===== config.mk =====
export PLATFORM = ihp-sg13g2
export DESIGN_NAME = led_fade_pwm
export DESIGN_NICKNAME = d
export VERILOG_FILES = /design/src/rtl/led_pkg.sv /design/src/rtl/led_pwm_channel.sv /design/src/rtl/led_fade_pwm.sv
export SDC_FILE = /design/constraint.sdc
export NUM_CORES = 1
export LEC_CHECK = 0
export BUFFER_PORTS_ARGS = -buffer_cell sg13g2_buf_2
export CAP_MARGIN = 20
export CORE_MARGIN = 22
export CORE_UTILIZATION = 39
export DETAILED_ROUTE_END_ITERATION = 12
export GPL_ROUTABILITY_DRIVEN = 0
export GPL_TIMING_DRIVEN = 0
export PLACE_DENSITY = 0.62
export SYNTH_ARGS = -nofsm -noshare
export SYNTH_HDL_FRONTEND = slang
export SYNTH_HIERARCHICAL = 1
export SYNTH_SLANG_ARGS = --single-unit

===== constraint.sdc =====
create_clock -name clk -period 5.2 [get_ports clk]
set_input_delay 0.26 -clock clk [delete_from_list [all_inputs] [get_ports clk]]
set_output_delay 0.26 -clock clk [all_outputs]
set_load 0.02 [all_outputs]

===== src/rtl/led_pkg.sv =====
`default_nettype none
// ============================================================================
// Module   : led_pkg
// Brief    : Shared constants and types for the LED fade/PWM output stage.
// Revision : 1.0
// ============================================================================
package led_pkg;

    localparam int NUM_LEDS     = 8;
    localparam int PWM_BITS_DEF = 8;
    localparam int PRESCALE_DEF = 64;
    localparam int FADE_DIV_DEF = 4;
    localparam int DECAY_DEF    = 16;

    typedef logic [PWM_BITS_DEF-1:0] intensity_t;

    // Counter width that never collapses to zero bits for a modulus of 1.
    function automatic int cnt_width(input int modulus);
        return (modulus > 1) ? $clog2(modulus) : 1;
    endfunction

endpackage
`default_nettype wire


===== src/rtl/led_pwm_channel.sv =====
`default_nettype none
// ============================================================================
// Module   : led_pwm_channel
// Brief    : One LED: intensity register with load/saturating decay and the
//            registered PWM compare output.
// Revision : 1.0
// ============================================================================
module led_pwm_channel
    import led_pkg::*;
#(
    parameter int PWM_BITS = PWM_BITS_DEF,
    parameter int DECAY    = DECAY_DEF
) (
    input  logic                clk,
    input  logic                rst,
    input  logic                frame_tick,
    input  logic                decay_step,
    input  logic                pattern_bit,
    input  logic [PWM_BITS-1:0] brightness,
    input  logic [PWM_BITS-1:0] pwm_cnt,
    input  logic                enable,
    output logic                led_out
);

    // A decay larger than full scale behaves the same as full scale: it
    // always saturates to zero, so clamp it to keep the subtraction in range.
    localparam int c_LEVEL_MAX = (1 << PWM_BITS) - 1;
    localparam int c_DECAY_SAT = (DECAY > c_LEVEL_MAX) ? c_LEVEL_MAX : DECAY;
    localparam logic [PWM_BITS-1:0] c_DECAY = c_DECAY_SAT[PWM_BITS-1:0];

    logic [PWM_BITS-1:0] r_level;
    logic [PWM_BITS-1:0] w_level_nxt;
    logic                r_led;

    always_comb begin
        w_level_nxt = r_level;
        if (frame_tick) begin
            if (pattern_bit) begin
                w_level_nxt = brightness;
            end else if (decay_step) begin
                w_level_nxt = (r_level < c_DECAY) ? '0 : (r_level - c_DECAY);
            end
        end
    end

    always_ff @(posedge clk or posedge rst) begin
        if (rst) begin
            r_level <= '0;
            r_led   <= 1'b0;
        end else begin
            r_level <= w_level_nxt;
            r_led   <= enable && (pwm_cnt < r_level);
        end
    end

    assign led_out = r_led;

endmodule
`default_nettype wire


===== src/rtl/led_fade_pwm.sv =====
`default_nettype none
// ============================================================================
// Module   : led_fade_pwm
// Brief    : Per-LED PWM driver with global brightness and fade-out trails
//            for the rotating LED pattern.
// Revision : 1.0
// ============================================================================
module led_fade_pwm
    import led_pkg::*;
#(
    parameter int PWM_BITS = PWM_BITS_DEF,
    parameter int PRESCALE = PRESCALE_DEF,
    parameter int FADE_DIV = FADE_DIV_DEF,
    parameter int DECAY    = DECAY_DEF
) (
    input  logic                clk,
    input  logic                rst,
    input  logic [NUM_LEDS-1:0] pattern,
    input  logic [PWM_BITS-1:0] brightness,
    input  logic                enable,
    output logic [NUM_LEDS-1:0] led_out,
    output logic                frame_tick
);

    localparam int c_PRESC_W = cnt_width(PRESCALE);
    localparam int c_FADE_W  = cnt_width(FADE_DIV);
    localparam logic [c_PRESC_W-1:0] c_PRESC_MAX = c_PRESC_W'(PRESCALE - 1);
    localparam logic [c_FADE_W-1:0]  c_FADE_MAX  = c_FADE_W'(FADE_DIV - 1);

    logic [c_PRESC_W-1:0] r_presc;
    logic [PWM_BITS-1:0]  r_pwm_cnt;
    logic [c_FADE_W-1:0]  r_fade_cnt;
    logic                 w_presc_wrap;
    logic                 w_frame_tick;
    logic                 w_decay_step;

    assign w_presc_wrap = (r_presc == c_PRESC_MAX);
    assign w_frame_tick = w_presc_wrap && (r_pwm_cnt == '1);
    assign w_decay_step = w_frame_tick && (r_fade_cnt == c_FADE_MAX);
    assign frame_tick   = w_frame_tick;

    always_ff @(posedge clk or posedge rst) begin
        if (rst) begin
            r_presc    <= '0;
            r_pwm_cnt  <= '0;
            r_fade_cnt <= '0;
        end else begin
            if (w_presc_wrap) begin
                r_presc   <= '0;
                r_pwm_cnt <= r_pwm_cnt + 1'b1;
            end else begin
                r_presc <= r_presc + 1'b1;
            end
            if (w_frame_tick) begin
                r_fade_cnt <= (r_fade_cnt == c_FADE_MAX) ? '0 : (r_fade_cnt + 1'b1);
            end
        end
    end

    for (genvar gi = 0; gi < NUM_LEDS; gi++) begin : g_chan
        led_pwm_channel #(
            .PWM_BITS (PWM_BITS),
            .DECAY    (DECAY)
        ) u_chan (
            .clk         (clk),
            .rst         (rst),
            .frame_tick  (w_frame_tick),
            .decay_step  (w_decay_step),
            .pattern_bit (pattern[gi]),
            .brightness  (brightness),
            .pwm_cnt     (r_pwm_cnt),
            .enable      (enable),
            .led_out     (led_out[gi])
        );
    end

endmodule
`default_nettype wire


==> metrics.md, run 1 <==
| Metric | Value |
|---|---|
| Fin Clk Skew | 0.004168 ns |
| Aggregate negative setup slack | 0 ns |
| Fmax | 426.4 MHz |
| Vias | 4724 |
| Peak supply drop | 2.286 mV |
| CORE AREA | 22220 um2 |
| Synthesis Warnings | 11 |
| Final setup viols | 0 |
| Die area | 38040 um2 |
| Via density | 6.729 |
| Post-Syn Nets | 624 |
| DRT iter0 DRCs | 270 |
| Worst-path clk slew | 0.03 ns |
| ANT cells | 0 |
| Total Routed Length | 20220 um |
| Logic pwr share | 2.4% |
| # IOs | 28 |
| WHS Endpoint | g_chan[7].u_chan/led_out |
| Mapped Cells | 605 |
| Tap cells | 0 |
| Global-route wire length before repair | 31300 um |
| Root Driver | buf_8 |
| Final Slew Violations | 0 |
| Sw frac | 15.00% |
| Endpoints failing hold | 0 |
| Worst slack at placement | 2.871 ns |
| HP Class | in -> reg |
| Layout cell share with drive strength beyond 1 | 8.832% |
| Synth Flop Type | dfrbpq_1 |
| Count leader, synth | inv_1 |
| Die Y | 195.0 um |
| GRT Residual Overflow | 0 |
| NumNets Final | 715 |
| HPWL Detailed | 14640 um |
| Drt drc | 0 |
| CTS Sinks | 88 |
| RSZ-0062 raised after global routing | no |
| Rows | 39 |
| Max-cap check violation count | 0 |
| TritonRoute pass-1 iters | 5 |
| Yosys reg bits | 88 |
| Max incr delay on CP | 0.38 ns |
| GRT Total Usage | 7.174% |
| Area after DPL | 9468 um2 |
| RR Startpoint | r_pwm_cnt[1] |
| Reg power frac | 55.9% |
| Initial Utilization | 40.04% |
| Initial antenna violation count | 0 |
| PwrDens | 159.2 nW/um2 |
| I/O Buffers | 27 |
| Post-route ant nets | 0 |
| Worst Hold Depth | 3 |
| Leak | 795.3 nW |
| Sequential area share after synthesis | 48.48% |
| Critical path endpoint category | flop |
| Yosys cell types | 23 |
| R2r setup slk | 2.85 ns |
| Synthesis-to-finish area growth | 15.34% |
| Cell area after layout | 10260 um2 |
| Switch Pwr | 0.2452 mW |
| Hold buffers post-CTS | 0 |
| Hold Startpoint | enable |
| Pin count of the biggest net entering global routing | 17 |
| Max-fanout violation count | 1 |
| H-Tree Depth | 4 |
| Register area | 4311 um2 |
| Critical path class | reg -> reg |
| WP data arrival | 2.53 ns |
| R2R depth | 9 |
| Min setup slack post-route | 2.855 ns |
| Slew margin rel. | 86.09% |
| Die width | 195.0 um |
| Fillers | 1352 |
| Crit path cell chain | buf_1 > nand4_1 > nor3_1 > and4_1 > buf_1 > o21ai_1 > or2_2 > a22oi_1 > inv_1 |
| Reg2reg end | g_chan[6].u_chan/r_level[2] |
| Clock buffer depth | 2 |
| Most frequent cells after synthesis | 119 x inv_1, 88 x dfrbpq_1, 80 x a22oi_1 |
| Multi-input gate area | 3865 um2 |
| Worst EP required | 5.38 ns |
| Num CTS Buffers | 17 |
| Worst-path fanout max | 8 |
| Worst skew pair latency | 0.30 ns |
| Clock network power share | 41.8% |
| Failing checks | max-fanout violations |
| Pint | 1.388 mW |
| Outcome | finished with violations |
| Vias in the first global route | 4652 |
| Tot Pwr | 1.634 mW |
| Crit-path most repeated cell | buf_1 |
| Yosys top cell area share | 48.48% |
| Min Tclk post-route | 2.345 ns |
| Fin crit share | 45.10% |
| Synth area leader | dfrbpq_1 |
| Post_cts resized | 0 |
| CTS tree | built |
| Synthesized area | 8896 um2 |
| Worst slew pin tran | 0.3488 ns |
| Slowest cell on crit path | nand4_1 |
| Startpoint Class | flop |
| Synth top area cells | dfrbpq_1 48%, a22oi_1 9.8%, inv_1 7.3%, o21ai_1 6.5%, a21oi_1 4.9% |
| Average size of a mapped cell | 14.70 um2 |
| Routed WL per cell | 28.81 um |
| Post-CTS Setup Inserts | 0 |
[registers in the layout, indices dropped and copies added, names as in the netlist]
signal                 flops
r_presc                    6
r_fade_cnt                 2
g_chan.u_chan/r_level     64
g_chan.u_chan/led_out      8
r_pwm_cnt                  8
[metrics by stage]
| stage | std cells | hold slack (ns) | utilization, % |
|---|---|---|---|
| 2_1_floorplan | 605 | 0.2546 | - |
| 3_3_place_gp | 632 | 0.2711 | 41.14 |
| 3_5_place_dp | 677 | 0.2710 | 42.61 |
| 4_1_cts | 702 | 0.2215 | 46.18 |
| 5_1_grt | 702 | 0.2423 | 46.18 |
| 6_report | 702 | 0.2388 | 46.18 |
[worst max-delay path: cells and delay by family (launching register included)]
family / cells / cell delay, ns
DFF: 1 / 0.25
and+or+nand+nor: 4 / 1.08
AOI/OAI and AO/OA: 2 / 0.34
buffers and inverters: 3 / 0.55
[metal layers]
metal	GRT usage [%]	wire [um]	share of wire, %
Metal3	11.77	9138	45
Metal4	0.2201	1001	4.9
Metal5	0	35	0.17
Metal2	17.34	10050	50
[cell families after synthesis]
family | Yosys count | share of synthesized area, %
XOR/XNOR | 15 | 2.448
AO/OA/AOI/OAI | 200 | 22.49
AND/OR/NAND/NOR | 174 | 18.48
flip-flops | 88 | 48.48
buffers and inverters | 128 | 8.100
[power by group through the flow]
stage               Sequential, mW  Combinational (mW)  Clock (mW)
CTS                          0.912              0.0392       0.691
detailed placement           0.921              0.0391           0
global route                 0.912              0.0429       0.716
floorplan                    0.921              0.0164           0
global placement             0.921              0.0346           0
finish                       0.913              0.0388       0.682
[placed cells by master, fill, tap and decap left out, drive strengths merged]
cell type  Yosys  routed
and2           8       8
nand4         11      11
xnor2          6       6
a21oi         48      48
dfrbpq        88      88
xor2           9       9
buf            9      98
and4           1       1
nor2          26      26
or2            8       8
nand2         12      12
a22oi         80      80
inv          119     127
o21ai         64      64
nor4          14      14
nor3          19      19
nor2b          8       8
a221oi         8       8
nand3         19      19
nand2b        48      48
[final cells by class]
type / instances / share of cell area [%]
Sequential cell: 88 / 42.02
Timing Repair Buffer: 72 / 5.570
Buffer: 9 / 0.7073
Clock inverter: 8 / 0.4244
Clock buffer: 17 / 7.303
Multi-Input combinational cell: 389 / 37.67
Inverter: 119 / 6.313
[worst max path at each step]
stage / slack, ns / cells after the start / end / from
floorplan: 3.05 / 6 / g_chan[0].u_chan/r_level[0] / r_pwm_cnt[3]
global placement: 2.14 / 6 / g_chan[6].u_chan/r_level[0] / r_pwm_cnt[3]
detailed placement: 2.87 / 9 / g_chan[0].u_chan/r_level[1] / r_pwm_cnt[1]
CTS: 2.86 / 9 / g_chan[0].u_chan/r_level[1] / r_pwm_cnt[1]
global route: 2.67 / 9 / g_chan[2].u_chan/r_level[2] / r_pwm_cnt[0]
finish: 2.85 / 9 / g_chan[6].u_chan/r_level[2] / r_pwm_cnt[1]
No activity file was read; power rests on OpenSTA's default activity.
==> run 2, diff against run 1 <==
==> constraint.sdc (replaced) <==
create_clock -name clk -period 2.4 [get_ports clk]
set_input_delay 0.12 -clock clk [delete_from_list [all_inputs] [get_ports clk]]
set_output_delay 0.12 -clock clk [all_outputs]
set_load 0.02 [all_outputs]
==> run 2 against run 1 <==
  * Die area unchanged
  * Register-to-register slack worse by 2.6 ns
  * Via count up 1.8%
  * Setup slack worse by 2.6 ns
  * Maximum frequency up 7.5%
  * Utilization up 0.11 points
  * Power up 120%
  * Clock skew about the same
  * The flow still finishes with violations (max-fanout violations)
  * Clock power up 120%
  * Sequential cell count unchanged
  * Critical endpoint is now g_chan[0].u_chan/r_level[1]
  * Combinational power up 120%
==> metrics.md, run 2 (synthesized netlist as in run 1, its figures left out) <==
| Metric | Value |
|---|---|
| R2R depth | 10 (+1) |
| Synthesis-to-finish area growth | 15.60% |
| Worst-path fanout max | 8 (unchanged) |
| Peak supply drop | 4.962 mV (+120%) |
| Min Tclk post-route | 2.181 ns (-0.1641 ns) |
| Most frequent cells in the layout | 127 x inv_1, 88 x dfrbpq_1, 80 x a22oi_1, 64 x o21ai_1, 55 x buf_1 |
| Clock buffer depth | 2 (unchanged) |
| Die area | 38040 um2 (unchanged) |
| Routed Metal4 length | 1152 um (+15%) |
| I/O Buffers | 27 (unchanged) |
| Tap cells | 0 (unchanged) |
| Routed WL per cell | 28.76 um (-0.15%) |
| RSZ-0062 raised after global routing | no |
| Global-route wire length before repair | 31300 um (unchanged) |
| Fin Clk Skew | 0.004119 ns (-0.00004888 ns) |
| HP Class | in -> reg |
| CTS Sinks | 88 (unchanged) |
| TritonRoute pass-1 iters | 5 (unchanged) |
| Initial Utilization | 40.04% (unchanged) |
| CTS tree | built |
| Final Slew Violations | 0 (unchanged) |
| Fin crit share | 90.88% (+46 points) |
| Critical path endpoint category | flop |
| Crit path cell chain | buf_1 > nand4_1 > buf_2 > nor3_1 > and4_1 > buf_1 > o21ai_1 > or2_2 > a22oi_1 > inv_1 |
| Final setup viols | 0 (unchanged) |
| Via density | 6.820 (+1.3%) |
| DRT iter0 DRCs | 298 (+10%) |
| DR WL Metal3 | 9178 um (+0.44%) |
| Post-route ant nets | 0 (unchanged) |
| RR Startpoint | r_pwm_cnt[1] |
| Final Util | 46.28% (+0.11 points) |
| Fillers | 1349 (-0.22%) |
| Vias in the first global route | 4652 (unchanged) |
| Hold Startpoint | enable |
| Reg2reg end | g_chan[0].u_chan/r_level[1] |
| Fmax | 458.5 MHz (+7.5%) |
| Slew margin rel. | 86.32% (+0.23 points) |
| Post_cts resized | 0 (unchanged) |
| PwrDens | 344.3 nW/um2 (+120%) |
| CORE AREA | 22220 um2 (unchanged) |
| Max incr delay on CP | 0.26 ns (-0.12 ns) |
| Layout cell share with drive strength beyond 1 | 8.936% (+0.10 points) |
| Aggregate negative setup slack | 0 ns (unchanged) |
| WP data arrival | 2.36 ns (-0.17 ns) |
| Die Y | 195.0 um (unchanged) |
| Most flop-heavy register | g_chan.u_chan/r_level |
| Max-cap check violation count | 0 (unchanged) |
| GRT Residual Overflow | 0 (unchanged) |
| Initial antenna violation count | 0 (unchanged) |
| Metal2 WL | 9917 um (-1.3%) |
| GRT Total Usage | 7.174% (unchanged) |
| Worst EP required | 2.58 ns (-2.80 ns) |
| R2r setup slk | 0.22 ns (-2.64 ns) |
| Critical path class | reg -> reg |
| Tot Pwr | 3.541 mW (+120%) |
| Die width | 195.0 um (unchanged) |
| Rows | 39 (unchanged) |
| Root Driver | buf_8 |
| Failing checks | max-fanout violations |
| Worst-path clk slew | 0.03 ns (about the same) |
| Pin count of the biggest net entering global routing | 17 (unchanged) |
| Num CTS Buffers | 17 (unchanged) |
| Hold buffers post-CTS | 0 (unchanged) |
| Slowest cell on crit path | buf_1 |
| Worst skew pair latency | 0.30 ns (about the same) |
| NumNets Final | 718 (+0.42%) |
| Startpoint Class | flop |
| WHS Endpoint | g_chan[7].u_chan/led_out |
| Worst Hold Depth | 3 (unchanged) |
| Endpoints failing hold | 0 (unchanged) |
| Outcome | finished with violations |
| Most common cell after layout, fill and taps aside | inv_1 |
| Max-fanout violation count | 1 (unchanged) |
| Crit-path most repeated cell | buf_1 |
| ANT cells | 0 (unchanged) |
| Worst slew pin tran | 0.3431 ns (-0.005723 ns) |
| H-Tree Depth | 4 (unchanged) |
| Total Routed Length | 20280 um (+0.28%) |
| Drt drc | 0 (unchanged) |
| Max FFs per register | 64 (unchanged) |
| Vias | 4808 (+1.8%) |
| HPWL Detailed | 14640 um (unchanged) |
| Leak | 794.5 nW (-0.10%) |
| Post-CTS Setup Inserts | 0 (unchanged) |
| # IOs | 28 (unchanged) |
[run 2: changes by cell type in the layout (fill, tap and decap cells not counted), sizes merged]
| cell | change |
|---|---|
| buf | +3 |
[run 2: routing by layer]
metal	part of all wire [%]	global-route usage, %
Metal2	49	17.34
Metal3	45	11.77
Metal4	5.7	0.2201
Metal5	0.15	0
[run 2: layout make-up]
class	instances	area, um2	share of cell area (%)
clock inverter	8	43.55	0.4234
sequential	88	4311	41.92
clock buffer	17	749.3	7.287
multi-input combinational	389	3865	37.58
inverter	119	647.7	6.299
timing repair buffer	75	595.1	5.787
buffer	9	72.58	0.7057
[run 2: where the power goes]
group	switching [mW]	internal [mW]
combinational	0.0608	0.0230
sequential	0	1.98
clock	0.472	1.01
[run 2: how the worst max path moves through the flow]
stage            startpoint                           to  slack [ns]  cells after the start
2_1_floorplan  r_pwm_cnt[3]  g_chan[0].u_chan/r_level[0]        0.25                      6
3_3_place_gp   r_pwm_cnt[3]  g_chan[6].u_chan/r_level[0]       -0.66                      6
3_5_place_dp   r_pwm_cnt[1]  g_chan[0].u_chan/r_level[1]        0.07                      9
4_1_cts        r_pwm_cnt[1]  g_chan[0].u_chan/r_level[1]        0.06                      9
5_1_grt        r_pwm_cnt[5]  g_chan[3].u_chan/r_level[3]        0.05                     10
6_report       r_pwm_cnt[1]  g_chan[0].u_chan/r_level[1]        0.22                     10
[run 2: metrics by stage]
step	setup WS, ns	instances	instance area [um2]	hold slack, ns
3_3_place_gp	-0.6607	632	9141	0.2711
3_5_place_dp	0.07098	677	9468	0.2710
4_1_cts	0.06132	702	10260	0.08147
5_1_grt	0.05237	705	10280	0.1023
6_report	0.2188	705	10280	0.09586
2_1_floorplan	0.2531	605	8896	0.2099
[run 2: worst max-delay path: cells and delay by family, from the launching register on]
kind,cells,cell delay (ns)
compound gates,2,0.35
buf+inv,4,0.68
flops,1,0.25
simple gates,4,0.79
==> run 3, diff against run 2 <==
--- a/config.mk
+++ b/config.mk
@@ -7,7 +7,6 @@
 export LEC_CHECK = 0
 export BUFFER_PORTS_ARGS = -buffer_cell sg13g2_buf_2
 export CAP_MARGIN = 20
-export CORE_MARGIN = 22
 export CORE_UTILIZATION = 39
 export DETAILED_ROUTE_END_ITERATION = 12
 export GPL_ROUTABILITY_DRIVEN = 0
@@ -15,5 +14,4 @@
 export PLACE_DENSITY = 0.62
 export SYNTH_ARGS = -nofsm -noshare
 export SYNTH_HDL_FRONTEND = slang
-export SYNTH_HIERARCHICAL = 1
 export SYNTH_SLANG_ARGS = --single-unit
==> run 3 against run 2 <==
  * The flow still finishes with violations (max-fanout violations)
  * Setup slack gained 0.028 ns
  * Combinational power grew 94%
  * Utilization shrank 0.52 points
  * Largest power group unchanged
==> metrics.md, run 3 <==
| Metric | Value |
|---|---|
| Peak supply drop | 7.756 mV (+56%) |
| Worst slew pin tran | 0.3325 ns (-0.01055 ns) |
| # IOs | 28 (unchanged) |
| Synthesis Warnings | 1 (-10) |
| NumNets Final | 754 (+5.0%) |
| Post-Syn Nets | 667 (+6.9%) |
| H-Tree Depth | 4 (unchanged) |
| Most frequent cells in the layout | 117 x o21ai_1, 88 x dfrbpq_1, 87 x buf_1, 83 x nand2_1, 49 x nor2_1 |
| Metal2 WL | 10650 um (+7.4%) |
| DR WL Metal3 | 9746 um (+6.2%) |
| Worst skew pair latency | 0.30 ns (about the same) |
| Yosys cell types | 32 (+39%) |
| Fmax | 464.4 MHz (+1.3%) |
| Outcome | finished with violations |
| Pint | 3.049 mW (+1.4%) |
| Startpoint Class | flop |
| Initial Utilization | 40.05% (about the same) |
| Most frequent cells after synthesis | 117 x o21ai_1, 88 x dfrbpq_1, 84 x nand2_1 |
| Final setup viols | 0 (unchanged) |
| Aggregate negative setup slack | 0 ns (unchanged) |
| Non-Filler Instances | 741 (+5.1%) |
| CORE AREA | 23300 um2 (+4.9%) |
| Final Util | 45.76% (-0.52 points) |
| Reg2reg end | g_chan[5].u_chan.r_level[6] |
| Yosys reg bits | 88 (unchanged) |
| ANT cells | 0 (unchanged) |
| Synth top area cells | dfrbpq_1 46%, o21ai_1 11%, nand2_1 6.5%, nand2b_1 4.2%, a21oi_1 4.1% |
| CTS Sinks | 88 (unchanged) |
| Pin count of the biggest net entering global routing | 17 (unchanged) |
| Most common cell after layout, fill and taps aside | o21ai_1 |
| Clock buffer depth | 2 (unchanged) |
| Yosys top cell area share | 46.20% (-2.3 points) |
| Sequential area share after synthesis | 46.20% (-2.3 points) |
| Reg power frac | 54.8% (-1.0 points) |
| Inst Count DP | 713 (+5.3%) |
| Vias | 5047 (+5.0%) |
| Critical path endpoint category | flop |
| Layout cell share with drive strength beyond 1 | 7.287% (-1.6 points) |
| Post-route ant nets | 0 (unchanged) |
| Slew margin rel. | 86.74% (+0.42 points) |
| TritonRoute pass-1 iters | 5 (unchanged) |
| Hold buffers post-CTS | 0 (unchanged) |
| Max-fanout violation count | 1 (unchanged) |
| Root Driver | buf_8 |
| R2R depth | 11 (+1) |
| WP data arrival | 2.33 ns (-0.03 ns) |
| HPWL Detailed | 16530 um (+13%) |
| Worst-path clk slew | 0.03 ns (about the same) |
| Synthesis-to-finish area growth | 14.25% |
| Worst-path fanout max | 8 (unchanged) |
| GRT Residual Overflow | 0 (unchanged) |
| Most flop-heavy register | g_chan.u_chan.r_level |
| Count leader, synth | o21ai_1 |
| CTS tree | built |
| Sw frac | 16.21% (+1.2 points) |
| Initial antenna violation count | 0 (unchanged) |
| WHS Endpoint | g_chan[5].u_chan.r_level[4] |
| Routed Metal4 length | 1408 um (+22%) |
| I/O Buffers | 21 (-22%) |
| Rows | 40 (+2.6%) |
| GRT Total Usage | 8.296% (+1.1 points) |
| Worst EP required | 2.57 ns (about the same) |
| Synth area leader | dfrbpq_1 |
| Min Tclk post-route | 2.153 ns (-0.02782 ns) |
| DRT iter0 DRCs | 384 (+29%) |
| Synth Flop Type | dfrbpq_1 |
| RR Startpoint | r_presc[0] |
| Num CTS Buffers | 17 (unchanged) |
| Vias in the first global route | 4731 (+1.7%) |
| Fin crit share | 89.72% (-1.2 points) |
| RSZ-0062 raised after global routing | no |
| Top layer in use | Metal5 |
| Drt drc | 0 (unchanged) |
| Endpoints failing hold | 0 (unchanged) |
| Worst Hold Depth | 3 (unchanged) |
| HP Class | in -> reg |
| Global-route wire length before repair | 33440 um (+6.9%) |
| Tap cells | 0 (unchanged) |
| Die area | 35980 um2 (-5.4%) |
| Fin Clk Skew | 0.003986 ns (-0.0001329 ns) |
| Synthesized area | 9331 um2 (+4.9%) |
| Mapped Cells | 648 (+7.1%) |
| Final Slew Violations | 0 (unchanged) |
| Max-cap check violation count | 0 (unchanged) |
| Clock network power share | 40.7% (-1.1 points) |
| Routed WL per cell | 29.48 um (+2.5%) |
| Critical path class | reg -> reg |
| Fillers | 1393 (+3.3%) |
| Die width | 189.7 um (-2.7%) |
| Switch Pwr | 0.5899 mW (+11%) |
| Via density | 6.811 (-0.13%) |
| Total Routed Length | 21850 um (+7.7%) |
| Average size of a mapped cell | 14.40 um2 (-2.1%) |
| Failing checks | max-fanout violations |
| PwrDens | 341.4 nW/um2 (-0.85%) |
| Max FFs per register | 64 (unchanged) |
| Hold Startpoint | pattern[5] |
| Die Y | 189.7 um (-2.7%) |
| R2r setup slk | 0.25 ns (+0.03 ns) |
| Leak | 849.2 nW (+6.9%) |
| Logic pwr share | 4.5% (+2.1 points) |
[run 3: cell types whose count changed in the layout (fill, tap and decap cells not counted), sizes merged, moves of 16 or more]
cell	change
a22oi	-52
buf	+36
inv	-83
nand2	+73
nor2	+23
nor2b	+16
o21ai	+53
[run 3: power groups by stage]
| stage | Combinational [mW] | Clock [mW] | Sequential (mW) |
|---|---|---|---|
| 2_1_floorplan | 0.104 | 0 | 2.02 |
| 3_3_place_gp | 0.145 | 0 | 2.02 |
| 3_5_place_dp | 0.160 | 0 | 2.01 |
| 4_1_cts | 0.161 | 1.50 | 1.99 |
| 5_1_grt | 0.179 | 1.56 | 1.99 |
| 6_report | 0.163 | 1.48 | 1.99 |
[run 3: timing repair]
item                                    CTS  global route
gates resized for setup                   0             2
endpoints found under the setup margin    0            18
setup buffers                             0             3
hold endpoints to repair                  0             0
[run 3: logic make-up (layout without fill, tap and decap cells)]
family,count (synthesis),in the layout,synth area share (%)
simple gates,260,260,24.02
xor+xnor,15,15,2.334
buf+inv,88,181,7.234
flops,88,88,46.20
compound gates,197,197,20.21
[run 3: worst max path at each step]
stage,depth (start not counted),from,endpoint,slack [ns]
3_5_place_dp,9,r_presc[0],g_chan[2].u_chan.r_level[1],0.04
3_3_place_gp,2,rst,r_presc[3],-0.14
2_1_floorplan,1,rst,g_chan[0].u_chan.led_out,0.55
4_1_cts,9,r_presc[0],g_chan[2].u_chan.r_level[2],0.03
6_report,11,r_presc[0],g_chan[5].u_chan.r_level[6],0.25
5_1_grt,11,r_presc[0],g_chan[5].u_chan.r_level[6],0.07
[run 3: layer usage]
layer | vias to the layer above | GRT usage, %
Metal4 | 5 | 0.1615
Metal2 | 2313 | 20.47
Metal3 | 262 | 13.34
Metal1 | 2467 | -
Metal5 | - | 0
[run 3: cell type report]
class / instances / area, um2 / area share (%)
Multi-Input combinational cell: 472 / 4349 / 40.79
Inverter: 36 / 196.0 / 1.838
Sequential cell: 88 / 4311 / 40.44
Clock buffer: 17 / 749.3 / 7.029
Clock inverter: 8 / 43.55 / 0.4084
Buffer: 52 / 479.0 / 4.493
Timing Repair Buffer: 68 / 533.4 / 5.003
[run 3: worst max-delay path, cell delays in order, from the launching register on]
cell	delay [ns]
dfrbpq_1	0.23
nand4_1	0.30
nor3_2	0.23
buf_1	0.16
nand4_1	0.13
buf_4	0.15
buf_16	0.09
buf_1	0.17
buf_4	0.14
buf_1	0.18
o21ai_1	0.17
o21ai_1	0.07
[run 3: metrics by stage]
stage / setup slack [ns] / instance area, um2 / hold WS (ns) / power, mW
6_report: 0.2466 / 10660 / 0.07746 / 3.639
4_1_cts: 0.02947 / 10630 / 0.05744 / 3.653
2_1_floorplan: 0.5507 / 9331 / 0.2605 / 2.119
3_5_place_dp: 0.04473 / 9841 / 0.2758 / 2.171
5_1_grt: 0.07426 / 10660 / 0.07094 / 3.733
3_3_place_gp: -0.1382 / 9522 / 0.2716 / 2.165
